## config.mk

```make
export PLATFORM = ihp-sg13g2
export DESIGN_NAME = branch_pc_unit_flat
export DESIGN_NICKNAME = d
export VERILOG_FILES = /design/src/rtl/branch_pkg.sv /design/src/rtl/branch_pc_unit_if.sv /design/src/rtl/ras_stack.sv /design/src/rtl/branch_pc_unit.sv /design/src/flat_wrapper.sv
export SDC_FILE = /design/constraint.sdc
export NUM_CORES = 1
export LEC_CHECK = 0
export BUFFER_PORTS_ARGS = -buffer_cell sg13g2_buf_2
export CAP_MARGIN = 20
export CORE_AREA = 18 18 154 291
export DETAILED_ROUTE_END_ITERATION = 8
export DIE_AREA = 0 0 172 309
export SYNTH_ARGS = -nofsm -noshare
export SYNTH_HDL_FRONTEND = slang
export SYNTH_SLANG_ARGS = --single-unit
```

## constraint.sdc

```tcl
create_clock -name clk -period 2.4 [get_ports clk]
set_clock_uncertainty 0.1 [all_clocks]
set_input_delay 0.48 -clock clk [delete_from_list [all_inputs] [get_ports clk]]
set_output_delay 0.48 -clock clk [all_outputs]
set_load 0.02 [all_outputs]
```

## src/rtl/branch_pkg.sv

```systemverilog
// Shared branch-control definitions: BranchOp encoding, op width and the
// condition-evaluation helper used by the PC unit.
package branch_pkg;

  localparam int OP_W = 3;

  typedef logic [OP_W-1:0] br_op_t;

  localparam br_op_t BR_NOP  = 3'b000;
  localparam br_op_t BR_BR   = 3'b001;
  localparam br_op_t BR_BMI  = 3'b010;
  localparam br_op_t BR_BPL  = 3'b011;
  localparam br_op_t BR_BZ   = 3'b100;
  localparam br_op_t BR_BNZ  = 3'b101;
  localparam br_op_t BR_CALL = 3'b110;
  localparam br_op_t BR_RET  = 3'b111;

  // True when a target-redirecting op wants the target. RET is resolved
  // against the return stack by the caller, so it reports 0 here.
  function automatic logic target_taken(br_op_t op, logic zero, logic neg);
    logic hit;
    hit = 1'b0;
    case (op)
      BR_BR, BR_CALL: hit = 1'b1;
      BR_BMI:         hit = neg;
      BR_BPL:         hit = !neg;
      BR_BZ:          hit = zero;
      BR_BNZ:         hit = !zero;
      default:        hit = 1'b0;
    endcase
    return hit;
  endfunction

endpackage

```

## src/rtl/branch_pc_unit_if.sv

```systemverilog
// Control/status bundle between the control unit and branch_pc_unit.
// master = control-unit/datapath side, slave = the PC unit.
interface branch_pc_unit_if #(parameter int ADDR_W = 32);
  import branch_pkg::*;

  logic              en;
  br_op_t            BranchOp;
  logic              zero;
  logic              neg;
  logic [ADDR_W-1:0] target;
  logic [ADDR_W-1:0] PCout;
  logic              taken;
  logic              ras_full;
  logic              ras_empty;
  logic              ras_err;
  logic [31:0]       taken_count;

  modport master (
    output en, BranchOp, zero, neg, target,
    input  PCout, taken, ras_full, ras_empty, ras_err, taken_count
  );

  modport slave (
    input  en, BranchOp, zero, neg, target,
    output PCout, taken, ras_full, ras_empty, ras_err, taken_count
  );

endinterface

```

## src/rtl/ras_stack.sv

```systemverilog
// Circular return-address stack. A push while full overwrites the oldest
// entry; a pop while empty leaves state untouched. overflow/underflow are
// combinational and valid only alongside the push/pop that caused them.
module ras_stack #(
  parameter int ADDR_W    = 32,
  parameter int RAS_DEPTH = 4
) (
  input  logic              clk,
  input  logic              rst,
  input  logic              push,
  input  logic              pop,
  input  logic [ADDR_W-1:0] push_data,
  output logic [ADDR_W-1:0] pop_data,
  output logic              full,
  output logic              empty,
  output logic              overflow,
  output logic              underflow
);

  localparam int PTR_W = $clog2(RAS_DEPTH);

  logic [PTR_W-1:0]  ptr_q, ptr_d;
  logic [PTR_W:0]    count_q, count_d;
  logic [ADDR_W-1:0] mem_q [RAS_DEPTH];
  logic [ADDR_W-1:0] mem_d [RAS_DEPTH];
  logic [PTR_W-1:0]  top_idx;

  // ptr_q is the next free slot; it wraps naturally since RAS_DEPTH is 2^n.
  assign top_idx   = ptr_q - PTR_W'(1);
  assign pop_data  = mem_q[top_idx];
  assign full      = (count_q == (PTR_W+1)'(RAS_DEPTH));
  assign empty     = (count_q == '0);
  assign overflow  = push && full;
  assign underflow = pop && empty;

  // Next pointer, occupancy and storage; push and pop never coincide.
  always_comb begin
    // NOTE: every output gets a default first, so no path leaves a latch.
    ptr_d   = ptr_q;
    count_d = count_q;
    mem_d   = mem_q;
    if (push) begin
      mem_d[ptr_q] = push_data;
      ptr_d        = ptr_q + PTR_W'(1);
      if (!full) count_d = count_q + (PTR_W+1)'(1);
    end else if (pop && !empty) begin
      ptr_d   = top_idx;
      count_d = count_q - (PTR_W+1)'(1);
    end
  end

  // Pointer and occupancy registers.
  always_ff @(posedge clk) begin
    // NOTE: non-blocking assignments for all state so every flop samples
    // pre-edge values regardless of block evaluation order.
    if (rst) begin
      ptr_q   <= '0;
      count_q <= '0;
    end else begin
      ptr_q   <= ptr_d;
      count_q <= count_d;
    end
  end

  // Entry storage.
  always_ff @(posedge clk) begin
    // NOTE: storage is not reset; count_q alone decides which entries are
    // live, so stale contents are never observed.
    mem_q <= mem_d;
  end

endmodule

```

## src/rtl/branch_pc_unit.sv

```systemverilog
// Program counter and branch control: selects next PC from BranchOp, ALU
// flags, an absolute target or the return-address stack.
// Optional build macro BRANCH_STATS_EN enables the saturating taken_count
// counter; without it taken_count is tied to 0.
module branch_pc_unit
  import branch_pkg::*;
#(
  parameter int                ADDR_W    = 32,
  parameter int                PC_STEP   = 4,
  parameter logic [ADDR_W-1:0] RESET_PC  = '0,
  parameter int                RAS_DEPTH = 4
) (
  input  logic               clk,
  input  logic               rst,
  branch_pc_unit_if.slave    bus
);

  logic [ADDR_W-1:0] pc_q, pc_d;
  logic              taken_q, taken_d;
  logic              ras_err_q, ras_err_d;
  logic [ADDR_W-1:0] seq;
  logic [ADDR_W-1:0] ras_top;
  logic              push, pop, redirect;
  logic              ras_full, ras_empty, ras_ovf, ras_udf;

  assign seq = pc_q + ADDR_W'(PC_STEP);

  ras_stack #(
    .ADDR_W    (ADDR_W),
    .RAS_DEPTH (RAS_DEPTH)
  ) u_ras (
    .clk       (clk),
    .rst       (rst),
    .push      (push),
    .pop       (pop),
    .push_data (seq),
    .pop_data  (ras_top),
    .full      (ras_full),
    .empty     (ras_empty),
    .overflow  (ras_ovf),
    .underflow (ras_udf)
  );

  // Decode the op into stack actions and a redirect decision (enabled only).
  always_comb begin
    push     = 1'b0;
    pop      = 1'b0;
    redirect = 1'b0;
    if (bus.en) begin
      if (bus.BranchOp == BR_RET) begin
        pop      = 1'b1;
        redirect = !ras_empty;
      end else begin
        push     = (bus.BranchOp == BR_CALL);
        redirect = target_taken(bus.BranchOp, bus.zero, bus.neg);
      end
    end
  end

  // Next PC and the registered status pulses; a stall holds PC.
  always_comb begin
    pc_d      = pc_q;
    taken_d   = 1'b0;
    ras_err_d = 1'b0;
    if (bus.en) begin
      if (!redirect)                    pc_d = seq;
      else if (bus.BranchOp == BR_RET)  pc_d = ras_top;
      else                              pc_d = bus.target;
      taken_d   = redirect;
      ras_err_d = ras_ovf || ras_udf;
    end
  end

  // PC and status registers.
  always_ff @(posedge clk) begin
    if (rst) begin
      pc_q      <= RESET_PC;
      taken_q   <= 1'b0;
      ras_err_q <= 1'b0;
    end else begin
      pc_q      <= pc_d;
      taken_q   <= taken_d;
      ras_err_q <= ras_err_d;
    end
  end

  assign bus.PCout     = pc_q;
  assign bus.taken     = taken_q;
  assign bus.ras_err   = ras_err_q;
  assign bus.ras_full  = ras_full;
  assign bus.ras_empty = ras_empty;

`ifdef BRANCH_STATS_EN
  logic [31:0] taken_count_q, taken_count_d;

  // Count redirects, saturating at all-ones.
  always_comb begin
    taken_count_d = taken_count_q;
    if (taken_d && (taken_count_q != 32'hFFFF_FFFF))
      taken_count_d = taken_count_q + 32'd1;
  end

  // Counter register.
  always_ff @(posedge clk) begin
    if (rst) taken_count_q <= '0;
    else     taken_count_q <= taken_count_d;
  end

  assign bus.taken_count = taken_count_q;
`else
  assign bus.taken_count = '0;
`endif

endmodule

```

## src/flat_wrapper.sv

```systemverilog
// flat-port wrapper written by rule: the top's interface ports become plain ports
module branch_pc_unit_flat import branch_pkg::*;
#(
  parameter int                ADDR_W    = 32,
  parameter int                PC_STEP   = 4,
  parameter logic [ADDR_W-1:0] RESET_PC  = '0,
  parameter int                RAS_DEPTH = 4
)
  (clk, rst, bus_en, bus_BranchOp, bus_zero, bus_neg, bus_target, bus_PCout, bus_taken, bus_ras_full, bus_ras_empty, bus_ras_err, bus_taken_count);
  branch_pc_unit_if #(.ADDR_W(ADDR_W)) bus_i ();
  input  logic clk;
  input  logic rst;
  input wire logic [$bits(bus_i.en)-1:0] bus_en;
  input wire logic [$bits(bus_i.BranchOp)-1:0] bus_BranchOp;
  input wire logic [$bits(bus_i.zero)-1:0] bus_zero;
  input wire logic [$bits(bus_i.neg)-1:0] bus_neg;
  input wire logic [$bits(bus_i.target)-1:0] bus_target;
  output wire logic [$bits(bus_i.PCout)-1:0] bus_PCout;
  output wire logic [$bits(bus_i.taken)-1:0] bus_taken;
  output wire logic [$bits(bus_i.ras_full)-1:0] bus_ras_full;
  output wire logic [$bits(bus_i.ras_empty)-1:0] bus_ras_empty;
  output wire logic [$bits(bus_i.ras_err)-1:0] bus_ras_err;
  output wire logic [$bits(bus_i.taken_count)-1:0] bus_taken_count;
  assign bus_i.en = bus_en;
  assign bus_i.BranchOp = bus_BranchOp;
  assign bus_i.zero = bus_zero;
  assign bus_i.neg = bus_neg;
  assign bus_i.target = bus_target;
  assign bus_PCout = bus_i.PCout;
  assign bus_taken = bus_i.taken;
  assign bus_ras_full = bus_i.ras_full;
  assign bus_ras_empty = bus_i.ras_empty;
  assign bus_ras_err = bus_i.ras_err;
  assign bus_taken_count = bus_i.taken_count;
  branch_pc_unit #(.ADDR_W(ADDR_W), .PC_STEP(PC_STEP), .RESET_PC(RESET_PC), .RAS_DEPTH(RAS_DEPTH)) u_core (.clk(clk), .rst(rst), .bus(bus_i));
endmodule
```

==> results of run 1 <==
-- routing by layer --
| layer | part of all wire | GRT usage | up-vias | wire (µm) |
|---|---|---|---|---|
| Metal2 | 0.56 | 0.228 | 3298 | 18700 |
| Metal5 | 0 | 0 | - | 0 |
| Metal4 | 0.023 | 0.000585 | 0 | 780 |
| Metal3 | 0.42 | 0.126 | 130 | 13900 |
| Metal1 | - | - | 3715 | - |
-- state kept, by name (all words and copies together), names as in the netlist --
signal and count:
u_core.u_ras.ptr_q 2, u_core.u_ras.count_q 3, u_core.bus.taken 1, u_core.u_ras.mem_q 128, u_core.bus.ras_err 1, u_core.bus.PCout 32
-- cell usage in the layout, fill, tap and decap left out, drive strengths merged --
cell type | Yosys | routed
nor3 | 34 | 34
or2 | 4 | 4
and2 | 5 | 5
a221oi | 3 | 3
inv | 18 | 25
nand3b | 5 | 5
xnor2 | 24 | 24
tielo | 1 | 32
tiehi | 1 | 167
o21ai | 70 | 70
nor2 | 115 | 115
buf | 116 | 230
nand3 | 13 | 13
and3 | 7 | 7
a21oi | 128 | 128
or3 | 2 | 2
a21o | 11 | 11
nand2 | 63 | 63
xor2 | 9 | 9
mux4 | 32 | 32
mux2 | 26 | 26
nand4 | 10 | 10
a22oi | 5 | 5
and4 | 8 | 8
nand2b | 9 | 9
nor4 | 7 | 7
nor2b | 15 | 15
dfrbpq | 167 | 167
-- power by group --
part	internal (mW)	switching, mW
clock	1.98	0.935
combinational	0.210	0.305
sequential	4.13	0.124
-- final cells by class --
type / count / area [µm²]
clock buffer: 49 / 1500
clock inverter: 7 / 38.1
fill: 2029 / 16800
inverter: 18 / 98.0
multi-input combinational: 605 / 6810
sequential: 167 / 8180
tie: 199 / 1440
timing repair buffer: 181 / 1480
-- per-stage QoR --
| stage | hold WS (ns) | worst slack, ns | cells |
|---|---|---|---|
| after floorplan | 0.162 | 0.865 | 1105 |
| after CTS | 0.148 | 0.362 | 1226 |
| final | 0.173 | 0.381 | 1226 |
| after global placement | 0.173 | 0.382 | 1170 |
| after global routing | 0.136 | 0.202 | 1226 |
| after detailed placement | 0.177 | 0.339 | 1170 |
-- worst max path at each step --
| stage | startpoint | to |
|---|---|---|
| final | u_core.bus.PCout[3]$_SDFFE_PP0P_ | u_core.bus.PCout[16]$_SDFFE_PP0P_ |
| after detailed placement | bus_BranchOp[2] | u_core.bus.PCout[19]$_SDFFE_PP0P_ |
| after CTS | u_core.bus.PCout[3]$_SDFFE_PP0P_ | u_core.bus.PCout[16]$_SDFFE_PP0P_ |
| after global placement | bus_BranchOp[2] | u_core.bus.PCout[19]$_SDFFE_PP0P_ |
| after global routing | u_core.bus.PCout[3]$_SDFFE_PP0P_ | u_core.u_ras.mem_q[84]$_DFFE_PP_ |
| after floorplan | bus_BranchOp[2] | u_core.bus.PCout[11]$_SDFFE_PP0P_ |
-- worst reg2reg max path, delay by kind of cell, from the launching register on --
| kind | cells | stage delay (ns) |
|---|---|---|
| xor gates and xnor gates | 1 | 0.25 |
| DFF | 1 | 0.30 |
| and+or+nand+nor | 5 | 1.25 |
-- kinds of logic after synthesis --
group,after synthesis,share of synthesized area
compound gates,217,0.126
xor+xnor,33,0.0295
buf+inv,134,0.0756
flops,167,0.504
mux,58,0.104
other cells,2,0.000894
simple gates,297,0.160
==> results.yml, run 1 <==
run_status:
  status: "finished with violations"
  violations: "fanout limit"
critical_path:
  max_stage_delay_ns: 0.48
  r2r-end: "u_core.bus.PCout[16]$_SDFFE_PP0P_"
  worst-path-max-fanout: 8
  cp-start-kind: "register"
  path_buf_inv: 0
  path_class: "register to register"
  rr_startpoint: "u_core.bus.PCout[3]$_SDFFE_PP0P_"
  required_ns: 2.55
  cp_top_family: "simple AND/OR/NAND/NOR gates"
  path_depth: 6
  crit_arrival_ns: 2.16
  path_cells: "and4_1 -> nand4_1 -> nor4_2 -> xnor2_1 -> and3_1 -> nor3_1"
  reg2regPathDepth: 6
  end_kind: "register"
  critPathSlowestCell: "nand4_1"
  setup.reg_to_reg.worst_slack_ns: 0.38
logic_synthesis:
  netlist_area_um2: 16200
  ys_top_cells_by_area: "dfrbpq_1 50%, mux4_1 7.5%, a21oi_1 7.1%, nor2_1 5.1%, o21ai_1 3.9%"
  ys.flop_type: "dfrbpq_1"
  synth_warnings: 1
  yosys.area.top_type: "dfrbpq_1"
  ys_types: 37
  yosysMostFrequentCell: "dfrbpq_1"
  synth_area_per_cell_um2: 17.9
  ys_ff_latch: 167
  synth_top_area_frac: 0.504
  synth_commonest_cells: "167 x dfrbpq_1, 127 x a21oi_1, 113 x nor2_1"
  syn_inst: 908
  yosysSeqAreaShare: 0.504
pwr:
  power-per-cell-area_nw_per_um2: 393
  peakVddDrop_uv: 7900
  p_leak_nw: 1150
  power.total_mw: 7.69
die:
  std_cell_rows: 71
  fp.dieH_um: 309
  initial_core_util: 0.447
  ios: 108
  die_w_um: 172
  die_area_um2: 53100
  core_area_um2: 36300
  n_tap_cell: 0
min_path:
  min_path_type: "input port to register"
  holdPathEnd: "u_core.bus.PCout[1]$_SDFFE_PP0P_"
  hold_depth: 2
  hold_path_startpoint: "rst"
sta:
  setup_viol: 0
  finalCritPeriodShare: 0.841
  layout_min_cycle_time_ns: 2.02
  tightest_slew_ns: 0.491
  drv_fanout: 1
  fmax_mhz: 495
  setup_tns_ns: 0
  hold_viol: 0
  rsz0062_at_grt: "false"
  final_max_slew_viol_count: 0
  max_slew_margin: 0.804
placement:
  portBuffers: 75
  hpwlAfterDp_mm: 26.3
  gp_congestion: 0.492
  placed_area_um2: 18000
clock_network:
  cts_made_buffers: 49
  cts.sinks: 167
  cts_buffer_depth: 3
  clk_latency_ns: 0.37
  hold_buffers: 0
  cts_resized: 0
  root_buffer: "buf_8"
  clkTransAtPathRegs_ns: 0.03
  cts_setup_buffers: 0
  cts_tree: "built"
  htreeDepth: 5
run:
  maxCapViolations: 0
cells_and_area:
  fin_util: 0.539
  design_area_um2: 19600
  syn_to_final_growth_pct: 20.5
  drive_gt1_frac: 0.125
  antenna_cells: 0
  finish.net_count: 1261
drt:
  vias: 7143
  drc: 0
  via_per_inst: 5.83
  first_pass_iters: 4
  drt-initial-drc-count: 446
  finalWirelength_mm: 33.4
  wl_per_cell_um: 27.2
  postRouteAntennaNets: 0
global_route:
  overflow: 0
  grt.total_usage: 0.0862
  grt_pass1_vias: 7109
  grt_start_max_net_pins: 17
  grt_pass1_wl_mm: 50.5
  antenna_found_initial: 0
(Power assumes the default switching activity.)
==> run 2, diff against run 1 <==
ABC_AREA = 1   (was default)
CORE_AREA = 18 18 148 280   (was 18 18 154 291)
DIE_AREA = 0 0 166 298   (was 0 0 172 309)
PLACE_DENSITY = 0.68   (was default)
clock period = 1.6 ns   (was 2.4 ns; I/O delays follow)
==> results.yml, run 2 <==
critical_path:
  crit_top_cell: "nor3_2"
  setup.reg_to_reg.worst_slack_ns: -0.87
  path_class: "register to register"
  path_cells: "nand3_1 -> buf_2 -> nor3_2 -> nand4_1 -> buf_4 -> nor3_2 -> nand4_1 -> nor3_2 -> nand4_1 -> buf_2 -> nor3_2 -> nand4_1 -> nor3_2 -> buf_8 -> buf_1 -> inv_2 -> nand2b_1 -> and2_2 -> o21ai_1 -> a21oi_1"
  r2r-end: "u_core.bus.PCout[27]$_SDFFE_PP0P_"
  reg2regPathDepth: 20
  critPathSlowestCell: "dfrbpq_2"
  crit_arrival_ns: 2.60
  end_kind: "register"
  rr_startpoint: "u_core.bus.PCout[2]$_SDFFE_PP0P_"
  required_ns: 1.73
  cp-start-kind: "register"
  max_stage_delay_ns: 0.19
  worst-path-max-fanout: 5
drt:
  finalWirelength_mm: 32.5
  drt-initial-drc-count: 391
  metal4_length_um: 899
  drc: 0
  route.metal3.wl_mm: 14.3
  vias: 7644
  wl_per_cell_um: 23.6
  routed.top_layer: "Metal5"
  first_pass_iters: 4
  drt-metal2-wl_mm: 17.3
  via_per_inst: 5.54
  postRouteAntennaNets: 0
die:
  ios: 108
  die_w_um: 166
  fp.dieH_um: 298
  die_area_um2: 49500
  std_cell_rows: 69
  initial_core_util: 0.441
  core_area_um2: 33800
  n_tap_cell: 0
sta:
  fmax_mhz: 405
  drv_fanout: 1
  layout_min_cycle_time_ns: 2.47
  tightest_slew_ns: 0.267
  setup_tns_ns: -45.74
  holdWs_ns: 0.0672
  final_max_slew_viol_count: 0
  timing.final.ws_setup_ns: -0.867
  setup_viol: 85
  rsz0062_at_grt: "true"
  max_slew_margin: 0.894
  hold_viol: 0
  finalCritPeriodShare: 1.54
cells_and_area:
  finish.net_count: 1414
  antenna_cells: 0
  layout_common_cells: "189 x a21oi_1, 167 x tiehi, 165 x dfrbpq_1"
  top_register: "u_core.u_ras.mem_q"
  multi_input_area_um2: 5980
  final_common_cell: "a21oi_1"
  nFillCells: 1803
  design_area_um2: 20100
  fin_util: 0.596
  largest_reg_flops: 128
  register_area_um2: 8180
  syn_to_final_growth_pct: 35.0
  drive_gt1_frac: 0.209
clock_network:
  cts_tree: "built"
  clk_latency_ns: 0.37
  cts.sinks: 167
  htreeDepth: 5
  cts_buffer_depth: 3
  root_buffer: "buf_8"
  cts_made_buffers: 49
  clkTransAtPathRegs_ns: 0.03
min_path:
  hold_depth: 3
  holdPathEnd: "u_core.bus.PCout[0]$_SDFFE_PP0P_"
  min_path_type: "input port to register"
  hold_path_startpoint: "bus_target[0]"
logic_synthesis:
  synth_area_per_cell_um2: 15.5
  synth-simple-area-share: 0.138
  yosysMostFrequentCell: "a21oi_1"
  synth_comb_area_leader: "compound AO/OA/AOI/OAI gates"
  synth_commonest_cells: "230 x a21oi_1, 167 x dfrbpq_1, 125 x nor2_1"
  synth_top_area_frac: 0.549
  ys.flop_type: "dfrbpq_1"
  ys_top_cells_by_area: "dfrbpq_1 55%, a21oi_1 14%, nor2_1 6.1%, nand2_1 4.8%, buf_1 4.8%"
  synthXorXnorAreaFrac: 0.0117
  synth_warnings: 1
  yosysSeqAreaShare: 0.549
  netlist_area_um2: 14900
  yosys.area.top_type: "dfrbpq_1"
  syn_inst: 960
  synth_compound_area_frac: 0.220
  synth_mux_area_frac: 0.00974
  ys_ff_latch: 167
  ys_types: 24
pwr:
  peakVddDrop_uv: 9420
  p_leak_nw: 981
  power.total_mw: 12.6
  power-per-cell-area_nw_per_um2: 628
run:
  maxCapViolations: 0
global_route:
  grt_start_max_net_pins: 17
  grt_pass1_wl_mm: 51.9
  antenna_found_initial: 0
  grt.total_usage: 0.0898
  grt_pass1_vias: 7900
  overflow: 0
placement:
  placed_area_um2: 17900
  gp_congestion: 0.515
  hpwlAfterDp_mm: 25.0
  portBuffers: 75
run_status:
  violations: "fanout limit, setup timing"
  status: "finished with violations"
## run 2: critical path, delay by kind of cell (launching register included)
family / cells / cell delay [ns]
AOI/OAI and AO/OA: 2 / 0.14
DFF: 1 / 0.19
buffers and inverters: 6 / 0.54
and+or+nand+nor: 12 / 1.36
## run 2: through the flow
step	worst slack [ns]	cells
after CTS	-0.816	1387
final	-0.867	1379
after global routing	-1.04	1379
after global placement	-0.763	1304
after floorplan	-1.01	1157
after detailed placement	-0.809	1304
## run 2: routing by layer
metal,vias to the layer above,GRT usage
Metal3,175,0.140
Metal5,-,0
Metal1,4012,-
Metal2,3455,0.229
Metal4,2,0.000643
## run 2: final cells by class
| cell class | instances | share of cell area |
|---|---|---|
| Inverter | 60 | 0.0177 |
| Sequential cell | 167 | 0.407 |
| Timing Repair Buffer | 265 | 0.131 |
| Tie cell | 199 | 0.0717 |
| Clock buffer | 49 | 0.0747 |
| Multi-Input combinational cell | 632 | 0.297 |
| Clock inverter | 7 | 0.00189 |
## run 2: worst max-delay path by stage
| stage | startpoint | to | slack [ns] | depth (start not counted) |
|---|---|---|---|---|
| after floorplan | u_core.bus.PCout[2]$_SDFFE_PP0P_ | u_core.bus.PCout[29]$_SDFFE_PP0P_ | -1.01 | 15 |
| after global placement | u_core.bus.PCout[4]$_SDFFE_PP0P_ | u_core.u_ras.mem_q[95]$_DFFE_PP_ | -0.76 | 17 |
| after detailed placement | u_core.bus.PCout[4]$_SDFFE_PP0P_ | u_core.bus.PCout[29]$_SDFFE_PP0P_ | -0.81 | 17 |
| after CTS | u_core.bus.PCout[4]$_SDFFE_PP0P_ | u_core.bus.PCout[29]$_SDFFE_PP0P_ | -0.82 | 17 |
| after global routing | u_core.bus.PCout[2]$_SDFFE_PP0P_ | u_core.bus.PCout[26]$_SDFFE_PP0P_ | -1.04 | 21 |
| final | u_core.bus.PCout[2]$_SDFFE_PP0P_ | u_core.bus.PCout[27]$_SDFFE_PP0P_ | -0.87 | 20 |
## run 2: repair_timing
item,in CTS,in global routing
endpoints found under the setup margin,85,112
pin swaps,8,13
hold buffers,0,0
setup buffers,28,11
resized for setup,57,45
## run 2: report_power, final
group	internal, mW	total, mW	switching, mW
clock network	2.98	4.34	1.37
logic	0.508	1.26	0.755
registers	6.74	7.03	0.283
total	10.2	12.6	2.40
## run 2: cell families after synthesis
family | after synthesis
AOI/OAI and AO/OA | 347
xor gates and xnor gates | 12
and+or+nand+nor | 265
DFF | 167
other | 2
buffers and inverters | 159
muxes | 8
